**src/rtl/int2flt_pkg.sv**
```systemverilog
// int2flt_pkg
//   Shared types and constants for the 8.8 fixed-point -> half-float sequencer.
//   state_t    : sequencer FSM states
//   FLT_BIAS   : half-float exponent bias
//   FIX_FRAC   : fractional bits of the 8.8 operand
//   EXP_TOP    : exponent when the operand MSB is already at bit 15
//   ZERO_FLT   : encoding written for a zero operand
//   exp_field(): biased exponent for a given normalization shift count
package int2flt_pkg;

    typedef enum logic [2:0] {
        IDLE,
        RD_LO,
        RD_HI,
        NORM,
        PACK,
        WR_LO,
        WR_HI,
        DONE
    } state_t;

    localparam int          FLT_BIAS = 15;
    localparam int          FIX_FRAC = 8;
    localparam int          EXP_TOP  = FLT_BIAS + FIX_FRAC - 1;
    localparam logic [15:0] ZERO_FLT = 16'h0000;

    // Each left shift during normalization lowers the exponent by one.
    // cnt never exceeds 15, so the result stays in 7..22.
    function automatic logic [4:0] exp_field(input logic [3:0] cnt);
        return 5'(EXP_TOP) - {1'b0, cnt};
    endfunction

endpackage

```
**src/rtl/int2flt_pack.sv**
```systemverilog
// int2flt_pack
//   Combinational packer: assembles the half-float word from the
//   normalized magnitude.
//   sign : operand sign bit
//   zero : operand was zero (forces ZERO_FLT)
//   cnt  : number of normalization shifts applied
//   mag  : normalized magnitude, mag[15] is the implicit leading one
//   res  : {sign, exp[4:0], mant[9:0]}, mantissa truncated
module int2flt_pack
    import int2flt_pkg::*;
(
    input  logic        sign,
    input  logic        zero,
    input  logic [3:0]  cnt,
    input  logic [15:0] mag,
    output logic [15:0] res
);

    // The hidden bit and the bits below the 10-bit mantissa are dropped
    // (truncation, no rounding).
    logic unused_mag;
    assign unused_mag = ^{mag[15], mag[4:0]};

    assign res = zero ? ZERO_FLT : {sign, exp_field(cnt), mag[14:5]};

endmodule

```
**src/rtl/int2flt_sequencer.sv**
```systemverilog
// int2flt_sequencer
//   Start/done accelerator that reads a 16-bit 8.8 fixed-point operand from
//   data_mem, converts it to an IEEE half layout float (bias 15, truncated
//   mantissa) by shifting one bit per clock, and writes the result back.
//   clk         : clock, rising edge
//   reset       : asynchronous active-low reset
//   start       : conversion request, honoured only in IDLE or DONE
//   done        : high in DONE until the next accepted start
//   mem_addr    : data_mem address, decoded from the state
//   mem_rd_data : data_mem combinational read data for mem_addr
//   mem_wr_en   : data_mem write enable, high only in WR_LO / WR_HI
//   mem_wr_data : data_mem write data
module int2flt_sequencer
    import int2flt_pkg::*;
#(
    parameter int AW       = 8,
    parameter int IN_ADDR  = 0,
    parameter int OUT_ADDR = 2
) (
    input  logic          clk,
    input  logic          reset,
    input  logic          start,
    output logic          done,
    output logic [AW-1:0] mem_addr,
    input  logic [7:0]    mem_rd_data,
    output logic          mem_wr_en,
    output logic [7:0]    mem_wr_data
);

    state_t      state_q,   state_d;
    logic [7:0]  lo_q,      lo_d;
    logic        sign_q,    sign_d;
    logic        zero_q,    zero_d;
    logic [15:0] mag_q,     mag_d;
    logic [3:0]  cnt_q,     cnt_d;
    logic [15:0] res_q,     res_d;
    logic        done_q,    done_d;
    logic        wr_en_q,   wr_en_d;
    logic [7:0]  wr_data_q, wr_data_d;

    logic [15:0] x;
    logic [15:0] pack_res;

    // Full operand during RD_HI: high byte straight from memory, low byte latched.
    assign x = {mem_rd_data, lo_q};

    int2flt_pack u_pack (
        .sign (sign_q),
        .zero (zero_q),
        .cnt  (cnt_q),
        .mag  (mag_q),
        .res  (pack_res)
    );

    always_comb begin
        // NOTE: every _d gets a default first, so no latches are inferred.
        state_d   = state_q;
        lo_d      = lo_q;
        sign_d    = sign_q;
        zero_d    = zero_q;
        mag_d     = mag_q;
        cnt_d     = cnt_q;
        res_d     = res_q;
        done_d    = 1'b0;
        wr_en_d   = 1'b0;
        wr_data_d = 8'h00;

        unique case (state_q)
            IDLE: begin
                if (start) state_d = RD_LO;
            end
            RD_LO: begin
                lo_d    = mem_rd_data;
                state_d = RD_HI;
            end
            RD_HI: begin
                sign_d  = x[15];
                // Two's complement negate; 0x8000 maps onto itself, which is
                // already the correct magnitude when read as unsigned.
                mag_d   = x[15] ? (~x + 16'd1) : x;
                cnt_d   = 4'd0;
                zero_d  = (x == 16'h0000);
                state_d = (x == 16'h0000) ? PACK : NORM;
            end
            NORM: begin
                if (mag_q[15]) begin
                    state_d = PACK;
                end else begin
                    mag_d = {mag_q[14:0], 1'b0};
                    cnt_d = cnt_q + 4'd1;
                end
            end
            PACK: begin
                // Write strobe and low byte are registered one cycle ahead so
                // they are valid for the whole WR_LO cycle.
                res_d     = pack_res;
                wr_en_d   = 1'b1;
                wr_data_d = pack_res[7:0];
                state_d   = WR_LO;
            end
            WR_LO: begin
                wr_en_d   = 1'b1;
                wr_data_d = res_q[15:8];
                state_d   = WR_HI;
            end
            WR_HI: begin
                done_d  = 1'b1;
                state_d = DONE;
            end
            DONE: begin
                if (start) begin
                    state_d = RD_LO;
                end else begin
                    done_d = 1'b1;
                end
            end
            default: state_d = IDLE;
        endcase
    end

    always_ff @(posedge clk or negedge reset) begin
        if (!reset) begin
            state_q   <= IDLE;
            lo_q      <= 8'h00;
            sign_q    <= 1'b0;
            zero_q    <= 1'b0;
            mag_q     <= 16'h0000;
            cnt_q     <= 4'd0;
            res_q     <= 16'h0000;
            done_q    <= 1'b0;
            wr_en_q   <= 1'b0;
            wr_data_q <= 8'h00;
        end else begin
            // NOTE: non-blocking assignments so every flop samples pre-edge values.
            state_q   <= state_d;
            lo_q      <= lo_d;
            sign_q    <= sign_d;
            zero_q    <= zero_d;
            mag_q     <= mag_d;
            cnt_q     <= cnt_d;
            res_q     <= res_d;
            done_q    <= done_d;
            wr_en_q   <= wr_en_d;
            wr_data_q <= wr_data_d;
        end
    end

    always_comb begin
        mem_addr = AW'(IN_ADDR);
        unique case (state_q)
            RD_HI:   mem_addr = AW'(IN_ADDR + 1);
            WR_LO:   mem_addr = AW'(OUT_ADDR);
            WR_HI:   mem_addr = AW'(OUT_ADDR + 1);
            default: mem_addr = AW'(IN_ADDR);
        endcase
    end

    assign done        = done_q;
    assign mem_wr_en   = wr_en_q;
    assign mem_wr_data = wr_data_q;

endmodule

```
**config.mk**
```make
export PLATFORM = ihp-sg13g2
export DESIGN_NAME = int2flt_sequencer
export DESIGN_NICKNAME = d
export VERILOG_FILES = /design/src/rtl/int2flt_pkg.sv /design/src/rtl/int2flt_pack.sv /design/src/rtl/int2flt_sequencer.sv
export SDC_FILE = /design/constraint.sdc
export NUM_CORES = 1
export LEC_CHECK = 0
export ABC_AREA = 1
export BUFFER_PORTS_ARGS = -buffer_cell sg13g2_buf_2
export CAP_MARGIN = 20
export CELL_PAD_IN_SITES_DETAIL_PLACEMENT = 2
export CELL_PAD_IN_SITES_GLOBAL_PLACEMENT = 2
export CORE_MARGIN = 35
export CORE_UTILIZATION = 38
export DETAILED_ROUTE_END_ITERATION = 6
export HOLD_SLACK_MARGIN = 0.08
export PLACE_DENSITY_LB_ADDON = 0.1
export SLEW_MARGIN = 20
export SYNTH_ARGS = -nofsm -noshare
export SYNTH_HDL_FRONTEND = slang
export SYNTH_HIERARCHICAL = 1
export SYNTH_SLANG_ARGS = --single-unit
```
**constraint.sdc**
```tcl
create_clock -name clk -period 1.9 [get_ports clk]
set_clock_uncertainty 0.15 [all_clocks]
set_input_delay 0.38 -clock clk [delete_from_list [all_inputs] [get_ports clk]]
set_output_delay 0.38 -clock clk [all_outputs]
set_load 0.01 [all_outputs]
```
==> flow_results.org, run 1 <==
** Yosys
- Leading cell types by count after synthesis :: 51 x dfrbpq_1, 41 x inv_1, 37 x nand2_1
- Flop and latch count out of synthesis :: 51
- By area the synthesized netlist is led by dfrbpq_1 54%, o21ai_1 6.9%, nand2_1 5.8%.
- The share of synthesized area in the top cell type comes to 0.544.
- Yosys cell types :: 23
- Per-instance average area after synthesis :: about 15 sq um
- In the synthesized netlist, the number of instances is approximately 300.
- Commonest register cell after synthesis :: dfrbpq_1
- Proportion of synthesized chip area in sequential cells :: 0.544
- Dominant cell type by area after synthesis :: dfrbpq_1
- Post-synthesis instance area :: around 0.0046 sq mm
- Synthesis Warnings :: 4
- Most frequent cell after synthesis :: dfrbpq_1

** STA
- Of the available clock period, the critical path in the final layout requires 0.905.
- Setup violations remaining at the end of the flow were counted as 0.
- In this run the tightest slew margin relative to its limit is 0.872.
- RSZ-0062 raised after global routing :: false
- In the final timing run, aggregate negative setup slack is 0 ns.
- Final Critical Period :: around 1.7 ns
- The max-fanout violation count was 0.
- The count of final hold-check violations came to 0.
- Derived from the worst setup path, the maximum achievable clock frequency is 581 MHz.
- At the pin with the least slew margin, the transition time is approximately 0.32 ns.
- Fin. max-slew vios :: 0

** Die
- In this run the count of I/O pins placed on the die edge is 29.
- Tapcell Cnt :: 0
- The floorplan step set the die width to 180 microns.
- Floorplan die area :: about 0.032 sq mm
- In this run the vertical extent of the chip is between 150 and 200 microns.
- Rows :: 28
- Initial core utilization :: 0.397
- In this run the standard cell core region covers roughly 0.012 sq mm.

** Clock tree
- Number of hold-repair buffers added at the cts stage :: 0
- CTS resizes :: 0
- Worst-skew pair later-pin latency :: roughly 0.24 ns
- Post-CTS repair timing setup buffer count :: 0
- Largest buffer count on any clock path :: 2
- The cell sitting at the root of the clock tree is a buf_4.
- The H-tree was split into 3 levels.
- Register clock-pin slew on the reported worst setup and hold paths :: around 0.050 ns
- Total CTS buffers :: 9
- TritonCTS built the clock tree.
- Total number of clock tree sinks :: between 50 and 60

** Cells and area
- Post-synthesis to final-layout area growth :: 11.0%
- Layout cell share with drive strength beyond 1 :: 0.112
- Number of nets in the layout :: 365
- Ant diodes :: 0
- FILL cells :: a little under 800

** Power
- Largest voltage drop on the vdd net :: roughly 8.2 mV
- Switching power :: 0.00117 W
- Sw Share :: 0.297
- The share of total power dissipated in the clock network is 0.110.
- Reg power frac :: 0.597
- Final total power :: a little under 0.004 W
- Share of total power in combinational logic :: 0.293
- For this design the ratio of total power to cell area is ~770 mW/mm^2.
- Pint :: roughly 0.0028 W
- Static power due to leakage :: between 400 and 500 nW

** Global route
- Initial antenna violation count :: 0
- Wire length of the first global-routing pass :: approximately 15000 microns
- Entering global routing, the biggest net connects 9 pins.
- GR Overflow Total :: 0
- Across every metal layer, demand over resource in global routing totals 0.0423.
- Vias in the first global route :: 2339

** Worst setup path
- Traced cell by cell, the critical path runs through nor2_2 -> nand4_1 -> nor3_2 -> nand4_1 -> nor3_2 -> nand3_1 -> buf_4 -> o21ai_1 -> nor2b_1.
- Arrival @ worst endpoint :: 1.69 ns
- CP peak stage delay :: approximately 0.21 ns
- Together, buffers and inverters on the worst path number 1.
- Startpoint-to-endpoint class of the critical path :: reg2reg
- On the critical path the largest part of the delay comes from simple AND/OR/NAND/NOR gates.
- The worst setup path is launched from a flip-flop.
- STA classifies the critical path endpoint as a flip-flop.
- Among all stages on the critical path, the largest delay is contributed by dfrbpq_1.
- Largest driver fanout on the critical path :: 5
- Worst path required time :: around 1.9 ns

** Routing
- Highest signal layer in the routed design :: Metal4
- DR iter-0 viols :: 56
- Metal4 wire length :: about 47 microns
- After detailed routing, the wire length on Metal2 is 5220 microns.
- Summed over all layers, the routed wires come to 9730 microns.
- In the routed layout, each cell is associated on average with a via count of around 6.
- Post-DRT Antenna Nets :: 0
- Drt first pass iters :: 4
- Detailed routing placed a total of 4460 microns of wire on Metal3.
- Wire per inst :: 27.2 microns
- Post-route DRC violation count :: 0
- The routed layout has 2111 vias.

** Min path
- In this run the worst hold path is classified as reg2reg.

** Outcome
- The run finished with clean final reports.

** Placement
- Detailed placement HPWL :: a little under 8000 microns
- The congestion estimate from routability-driven global placement came to 0.496.
- Buffers added on ports :: 22

** Flow run
- Across the run, the number of max-cap violations was 0.
[per-layer routing]
metal   vias to the layer above  track usage
Metal5                        -            0
Metal4                        0            0
Metal1                     1128            -
Metal3                        6       0.0677
Metal2                      977        0.106
[through the flow]
stage	util	hold WS, ns	setup slack [ns]	cell area [sq um]	cells
2_1_floorplan	-	0.121	0.304	4630	307
3_3_place_gp	0.425	0.133	0.145	4920	341
3_5_place_dp	0.425	0.141	0.0405	4920	341
4_1_cts	0.438	0.156	0.0138	5080	355
5_1_grt	0.440	0.178	0.0357	5100	357
6_report	0.440	0.152	0.180	5100	357
[final cells by class]
| class | count | area, sq um | share of cell area |
|---|---|---|---|
| Clock buffer | 9 | 131 | 0.0256 |
| Timing Repair Buffer | 49 | 406 | 0.0797 |
| Inverter | 41 | 223 | 0.0438 |
| Tie cell | 6 | 43.5 | 0.00854 |
| Multi-Input combinational cell | 196 | 1770 | 0.347 |
| Clock inverter | 5 | 27.2 | 0.00534 |
| Sequential cell | 51 | 2500 | 0.490 |
[final timing paths]
check,start,end,slack [ns],cells past startpoint
max,lo_q[0],zero_q,0.18,9
min,res_q[12],res_q[12],0.15,2
max reg2reg,lo_q[0],zero_q,0.18,9
min reg2reg,res_q[12],res_q[12],0.15,2
max in group asynchronous,reset,zero_q,0.89,3
min in group asynchronous,reset,mag_q[11],0.25,1
[power by group through the flow]
| stage | Sequential, W | Clock (W) | Combinational (W) |
|---|---|---|---|
| after floorplan | 0.00231 | 0 | 0.000783 |
| after global placement | 0.00236 | 0 | 0.00114 |
| after detailed placement | 0.00237 | 0 | 0.00117 |
| after CTS | 0.00235 | 0.000450 | 0.00118 |
| after global routing | 0.00239 | 0.000486 | 0.00134 |
| final | 0.00235 | 0.000434 | 0.00115 |
[worst register-to-register path, stage delays in order (launching register included)]
cell and delay (ns):
dfrbpq_1 0.21, nor2_2 0.11, nand4_1 0.16, nor3_2 0.14
nand4_1 0.18, nor3_2 0.15, nand3_1 0.12, buf_4 0.10
o21ai_1 0.15, nor2b_1 0.13
[layout by cell type, fill, tap and decap left out]
cell / count
nor2_1: 32
a22oi_1: 13
o21ai_1: 35
nand2b_1: 4
dfrbpq_1: 51
xor2_1: 1
nor4_1: 1
nor2_2: 1
nor3_1: 4
nand2_1: 37
nor2b_2: 1
buf_2: 24
xnor2_1: 8
nor3_2: 2
nand2_2: 2
nand3b_1: 3
nor2b_1: 13
a21oi_1: 27
nand4_1: 4
tielo: 6
buf_1: 24
nand3_1: 8
buf_4: 10
inv_1: 46
[kinds of logic after synthesis]
family,after synthesis,share of synthesized area
buf+inv,54,0.0695
other cells,1,0.00158
xor+xnor,9,0.0284
simple gates,112,0.203
compound gates,75,0.153
flops,51,0.544
[state kept, by name, indices dropped and copies added (netlist names)]
register	cells
zero_q	1
mem_wr_data	8
sign_q	1
state_q	3
mem_wr_en	1
cnt_q	4
mag_q	16
lo_q	8
res_q	8
done	1
No activity file was read; power rests on OpenSTA's default activity.
==> inputs of run 2 (changes only) <==
Settings changed: ABC_AREA 1 to not set, CORE_UTILIZATION 38 to 40.
==> run 2 against run 1 <==
Global-route usage grew 0.42 points; highest routed layer unchanged; routed wire length is 17% higher; die area increased by 3.3%; flip-flop and latch count unchanged.
==> flow_results.org, run 2 <==
** Clock tree
- The clock-pin transition on the worst setup and hold timing paths came to 0.05 ns (about the same).
- The root buffer cell was buf_4 (unchanged).
- Number of hold-repair buffers added at the cts stage :: 0 (unchanged)
- The CTS tree is built (unchanged).
- CTS resizes :: 0 (unchanged)
- Worst-skew pair later-pin latency :: 0.24 ns (about the same)
- The total number of H-tree levels came to 3 (unchanged).
- The count of clock tree sinks was 51 (unchanged).
- The number of post-CTS setup repair buffers is 0 (unchanged).
- Largest buffer count on any clock path :: 2 (unchanged)
- The number of buffers created by CTS came to 9 (unchanged).

** Die
- The total number of tap cells came to 0 (unchanged).
- The die outline width came to 183 microns (was 180 microns).
- Initial core utilization :: 0.412 (was 0.397)
- The placement row count is 29 (was 28).
- The vertical die dimension came to 183 microns (was 180 microns).
- Floorplan die area :: 0.0335 sq mm (was 0.0324 sq mm)
- Area of the placeable core :: 0.0124 sq mm (was 0.0116 sq mm)
- Number of top-level pins :: 29 (unchanged)

** Yosys
- Biggest area contributors in the synthesized netlist :: dfrbpq_1 49%, mux2_1 6.8%, nand2_1 4.3% (was dfrbpq_1 54%, o21ai_1 6.9%, nand2_1 5.8%)
- Post-synth top area share :: 0.490 (was 0.544)
- The cell area after synthesis was 0.00510 sq mm (was 0.00459 sq mm).
- Commonest register cell after synthesis :: dfrbpq_1 (unchanged)
- The part of the Yosys area used for sequential elements was 0.490 (was 0.544).
- Yosys cell types :: 36 (was 23)
- The mean instance size in the synthesized netlist was 17.0 sq um (was 15.2 sq um).
- The dominant cell type by area after synthesis is dfrbpq_1 (unchanged).
- Synthesis Warnings :: 4 (unchanged)
- Leading cell types by count after synthesis :: 51 x dfrbpq_1, 30 x nand2_1, 24 x o21ai_1 (was 51 x dfrbpq_1, 41 x inv_1, 37 x nand2_1)
- The cell with the most instances after synthesis was dfrbpq_1 (unchanged).
- The gate count of the mapped netlist came to 300 (was 302).
- The register bit total from synthesis came to 51 (unchanged).

** Cells and area
- Most common cell after layout, fill and taps aside :: dfrbpq_1 (unchanged)
- The flip-flop count of the largest register, all copies and words added came to 16 (unchanged).
- Commonest cells after routing, fill and taps aside :: 51 x dfrbpq_1, 32 x buf_1, 30 x nand2_1 (was 51 x dfrbpq_1, 46 x inv_1, 37 x nand2_1)
- The number of nets in the layout is 361 (was 365).
- Layout cell share with drive strength beyond 1 :: 0.130 (was 0.112)
- Post-synthesis to final-layout area growth :: 8.47% (was 11.0%)
- The final core area utilization was 0.447 (was 0.440).
- Most flops, register :: mag_q (unchanged)
- The number of fill cells in the layout is 825 (was 792).
- Ant diodes :: 0 (unchanged)

** STA
- The worst slew slack as a fraction of its limit was 0.845 (was 0.872).
- Setup-failing EPs final :: 0 (unchanged)
- The number of pins exceeding their max-slew limit in the final report was 0 (unchanged).
- The max-fanout violation count is 0 (unchanged).
- Total Negative Setup Slacks :: 0 ns (unchanged)
- The count of final hold-check violations was 0 (unchanged).
- Final Critical Period :: 1.47 ns (was 1.72 ns)
- Worst Tran Pin Value :: 0.390 ns (was 0.320 ns)
- Period utilization :: 0.772 (was 0.905)
- RSZ-0062 raised after global routing: false (unchanged).
- Achievable frequency :: 682 MHz (was 581 MHz)

** Routing
- DR iter-0 viols :: 101 (was 56)
- The post-detailed-route DRC marker count came to 0 (unchanged).
- Routed vias :: 2330 (was 2111)
- The wire length reported by the detailed router came to 11400 microns (was 9730 microns).
- Post-DR vias/cell :: 6.60 (was 5.91)
- Post-DRT Antenna Nets :: 0 (unchanged)
- The number of optimization iterations in the first detailed-route pass came to 4 (unchanged).
- Wire per inst :: 32.2 microns (was 27.2 microns)

** Placement
- The final estimated routing congestion in global placement is 0.485 (was 0.496).
- Buffers added on ports :: 22 (unchanged)
- The half-perimeter wire length after detailed placement is 8970 microns (was 7780 microns).

** Global route
- Maximum number of pins on one net before global-route repair :: 9 (unchanged)
- Wire length of the first global-routing pass :: 17900 microns (was 15300 microns)
- Vias in the first global route :: 2584 (was 2339)
- The total routing usage reported by global routing came to 0.0465 (was 0.0423).
- Initial antenna violation count :: 0 (unchanged)
- GR Overflow Total :: 0 (unchanged)

** Power
- The overall power was 0.00411 W (was 0.00393 W).
- The worst supply voltage drop on vdd came to 9.12 mV (was 8.22 mV).
- Power density over the cells :: 742 mW/mm^2 (was 772 mW/mm^2)
- Static power due to leakage :: 439 nW (was 414 nW)

** Worst setup path
- Arrival @ worst endpoint :: 0.94 ns (was 1.69 ns)
- The depth of the worst register-to-register path came to 5 (was 9).
- Startpoint-to-endpoint class of the critical path :: reg2out (was reg2reg)
- The startpoint kind of the worst setup timing path is a flip-flop (unchanged).
- The endpoint class of the critical path is an output port (was flip-flop).
- Worst path required time :: 1.37 ns (was 1.87 ns)
- Largest driver fanout on the critical path :: 5 (unchanged)

** Flow run
- Number of violations of the max-capacitance limit :: 0 (unchanged)

** Min path
- Worst hold path depth :: 2 (unchanged)
- The class of the worst hold path is reg2reg (unchanged).

** Outcome
- Run status :: finished clean (unchanged)
## run 2: critical path, cell delays in order (launching register included)
cell      delay (ns)
dfrbpq_1        0.24
buf_1           0.15
xor2_1          0.13
and2_1          0.10
buf_2           0.08
## run 2: metal layers
layer | wire length (microns) | global-route usage
Metal5 | 0 | 0
Metal4 | 198 | 0.00130
Metal3 | 5330 | 0.0808
Metal2 | 5840 | 0.107
## run 2: report_power, final
part / switching [W] / total (W) / internal, W
logic: 0.000731 / 0.00131 / 0.000584
registers: 0.000279 / 0.00236 / 0.00208
clock network: 0.000248 / 0.000431 / 0.000183
## run 2: worst paths after layout
| check | startpoint | endpoint | slack (ns) |
|---|---|---|---|
| max | state_q[1] | mem_addr[1] | 0.43 |
| max in group asynchronous | reset | cnt_q[0] | 0.90 |
| min in group asynchronous | reset | mem_wr_en | 0.22 |
| min reg2reg | res_q[8] | mem_wr_data[0] | 0.16 |
| min | res_q[8] | mem_wr_data[0] | 0.16 |
| max reg2reg | state_q[2] | mag_q[12] | 0.46 |
## run 2: area by class of cell
type | instances | area [sq um] | share of cell area
Clock buffer | 9 | 131 | 0.0236
Clock inverter | 5 | 27.2 | 0.00492
Inverter | 11 | 59.9 | 0.0108
Multi-Input combinational cell | 214 | 2310 | 0.418
Sequential cell | 51 | 2500 | 0.452
Tie cell | 6 | 43.5 | 0.00787
Timing Repair Buffer | 57 | 459 | 0.0830
## run 2: through the flow
stage	worst slack, ns	instance area, sq um	instances	hold WS, ns
floorplan	0.625	5140	305	0.127
global placement	0.432	5370	339	0.140
detailed placement	0.394	5370	339	0.149
CTS	0.419	5530	353	0.152
global route	0.326	5530	353	0.138
finish	0.433	5530	353	0.161
## run 2: cell families (layout without fill, tap and decap cells)
kind of cell,after synthesis,after routing,share of synthesized area
simple gates,126,126,0.237
compound gates,58,58,0.117
flops,51,51,0.490
buf+inv,34,82,0.0551
mux,19,19,0.0676
xor+xnor,11,11,0.0313
other cells,1,6,0.00142
==> inputs of run 3 (changes only) <==
Clock period 1.9 ns to 1.45 ns, I/O delays scaled along.
==> run 3 against run 2 <==
Highest routed layer unchanged; critical path type is now reg2reg; largest cell class unchanged; routed wire length up 3.4%; largest power group unchanged; critical path depth unchanged; die area unchanged; critical endpoint is now mag_q[14].
==> flow_results.org, run 3 (synthesis results as in run 2) <==
** Outcome
- Run status: finished clean (unchanged).

** Cells and area
- Number of flip-flops in the largest register :: 16 (unchanged)
- The share of layout cells above drive strength 1 is 0.149 (was 0.130).
- FILL cells :: 816 (was 825)
- The number of nets in the layout came to 371 (was 361).
- The cell area after layout is 0.00565 sq mm (was 0.00553 sq mm).
- Most common cell after layout, fill and taps aside :: dfrbpq_1 (unchanged)
- Area used by multi-input combinational logic :: 0.00231 sq mm (unchanged)
- Ant diodes :: 0 (unchanged)
- Post-synthesis to final-layout area growth :: 10.7% (was 8.47%)
- The register ranked first by flip-flop count is mag_q (unchanged).
- Commonest cells after routing, fill and taps aside :: 51 x dfrbpq_1, 33 x buf_1, 31 x buf_2 (was 51 x dfrbpq_1, 32 x buf_1, 30 x nand2_1)
- Register area :: 0.00250 sq mm (unchanged)
- The final cell count without fillers came to 363 (was 353).

** Global route
- Wire length of the first global-routing pass :: 18300 microns (was 17900 microns)
- Global-route usage over all layers :: 0.0479 (was 0.0465)
- The number of antenna violations at the first check in global routing came to 0 (unchanged).
- Maximum number of pins on one net before global-route repair :: 9 (unchanged)
- The overall overflow remaining after global route was 0 (unchanged).
- Vias in the first global route :: 2563 (was 2584)

** Clock tree
- TritonCTS clock tree :: built (unchanged)
- The clock-pin transition on the worst setup and hold timing paths was 0.05 ns (about the same).
- Worst-skew pair later-pin latency :: 0.24 ns (about the same)
- Largest buffer count on any clock path :: 2 (unchanged)
- The root buffer cell is buf_4 (unchanged).
- The total number of H-tree levels was 3 (unchanged).
- The number of post-CTS setup repair buffers is 0 (unchanged).
- The count of clock tree sinks is 51 (unchanged).
- The number of buffers created by CTS is 9 (unchanged).

** STA
- Worst Tran Pin Value :: 0.363 ns (was 0.390 ns)
- The sum of negative setup slack was 0 ns (unchanged).
- Period utilization :: 0.941
- Worst slew margin :: 0.855 (was 0.845)
- Setup-failing EPs final :: 0 (unchanged)
- Hold WS :: 0.129 ns (was 0.161 ns)
- Max-fanout violation count :: 0 (unchanged)
- The count of final hold-check violations was 0 (unchanged).
- Achievable frequency :: between 700 and 800 MHz
- After layout, the minimum clock period comes to between 1 and 1.5 ns.
- RSZ-0062 raised after global routing: false (unchanged).
- The number of pins exceeding their max-slew limit in the final report came to 0 (unchanged).

** Worst setup path
- Arrival @ worst endpoint :: 1.34 ns (was 0.94 ns)
- R2R Setup Slk :: 0.08 ns (was 0.46 ns)
- Nature of the critical path startpoint :: flip-flop (unchanged)
- Startpoint-to-endpoint class of the critical path :: reg2reg (was reg2out)
- CP endpoint kind :: flip-flop (was output port)
- Reg-to-reg endpoint :: mag_q[14] (was mag_q[12])
- The largest fanout on the critical path came to 8 (was 5).
- Depth of the worst register-to-register path :: 4 (was 5)
- Worst path required time :: 1.43 ns (was 1.37 ns)
- Startpoint of the worst register-to-register path :: lo_q[0] (was state_q[2])

** Die
- The die area was 0.0335 sq mm (unchanged).
- The core area came to 0.0124 sq mm (unchanged).
- Die span in y :: 183 microns (unchanged)
- Number of top-level pins :: 29 (unchanged)
- Tapcell Cnt :: 0 (unchanged)
- The placement row count came to 29 (unchanged).
- Initial core utilization :: 0.412 (unchanged)
- The die outline width came to 183 microns (unchanged).

** Routing
- Post-route DRC violation count :: 0 (unchanged)
- The number of optimization iterations in the first detailed-route pass was 4 (unchanged).
- The per-cell routed wire length came to 32.4 microns (was 32.2 microns).
- The number of vias in the routed layout was 2359 (was 2330).
- The number of antenna-violating nets in the routed design came to 0 (unchanged).
- The number of DRC markers after the initial detailed-route iteration came to 74 (was 101).
- The wire length reported by the detailed router is 11800 microns (was 11400 microns).
- The per-cell via count in the routed design is 6.50 (was 6.60).

** Placement
- Buffers added on ports :: 22 (unchanged)
- Placed cell count :: 348 (was 339)
- Total cell area at the placement stage :: 0.00547 sq mm (was 0.00537 sq mm)
- Weighted congestion at the end of routability-driven global placement :: 0.483 (was 0.485)
- Detailed placement HPWL :: 9280 microns (was 8970 microns)

** Min path
- The cell depth of the worst hold path was 3 (was 2).
- The worst hold path startpoint is mem_rd_data[3] (was res_q[8]).
- The endpoint with the worst hold slack is lo_q[3] (was mem_wr_data[0]).
- The class of the worst hold path is in2reg (was reg2reg).

** Power
- The leakage power total came to 435 nW (was 439 nW).
- The power density over the cells is 968 mW/mm^2 (was 742 mW/mm^2).
- The worst supply voltage drop on vdd came to 13.6 mV (was 9.12 mV).

** Flow run
- Number of violations of the max-capacitance limit :: 0 (unchanged)
run 3: cell count changes in the layout (fill, tap and decap cells not counted):
cell,change
buf_1,+1
buf_2,+6
buf_4,+1
buf_8,+1
dlygate4sd3_1,+1
run 3: where the power goes:
| part | internal [W] | switching [W] |
|---|---|---|
| sequential | 0.00273 | 0.000355 |
| combinational | 0.000810 | 0.00101 |
| clock | 0.000240 | 0.000326 |
run 3: timing repair:
action                                 in CTS  in global routing
gates resized for setup                     0                  2
hold buffers                                1                  0
endpoints found under the hold margin       1                  0
setup endpoints to repair                   0                  1
run 3: how the worst max path moves through the flow:
stage,start,endpoint,slack [ns],depth (start not counted)
after floorplan,mem_rd_data[2],mag_q[14],0.26,4
after global placement,mem_rd_data[0],mag_q[14],0.13,5
after detailed placement,mem_rd_data[0],mag_q[14],0.08,5
after CTS,state_q[0],mem_addr[1],0.03,4
after global routing,state_q[0],mem_addr[1],0.009,4
final,lo_q[0],mag_q[14],0.08,4
run 3: final cells by class:
cell class,count,area share
timing repair buffer,67,0.102
clock buffer,9,0.0231
multi-input combinational,214,0.410
sequential,51,0.442
tie,6,0.00771
clock inverter,5,0.00482
inverter,11,0.0106
run 3: worst max-delay path: stages (launching register included):
cell      delay (ns)
dfrbpq_1        0.25
nor4_2          0.29
and2_1          0.26
a21o_1          0.15
and4_1          0.15
run 3: routing by layer:
layer | wire (microns) | vias up | track usage
Metal1 | - | 1222 | -
Metal2 | 6280 | 1127 | 0.116
Metal3 | 5420 | 10 | 0.0794
Metal4 | 56 | 0 | 0
Metal5 | 0 | - | 0
run 3: through the flow:
step           setup WS [ns]  total power (W)   util
2_1_floorplan          0.265          0.00427      -
3_3_place_gp           0.132          0.00485  0.442
3_5_place_dp          0.0769          0.00493  0.442
4_1_cts               0.0284          0.00551  0.456
5_1_grt              0.00899          0.00581  0.457
6_report              0.0849          0.00547  0.457
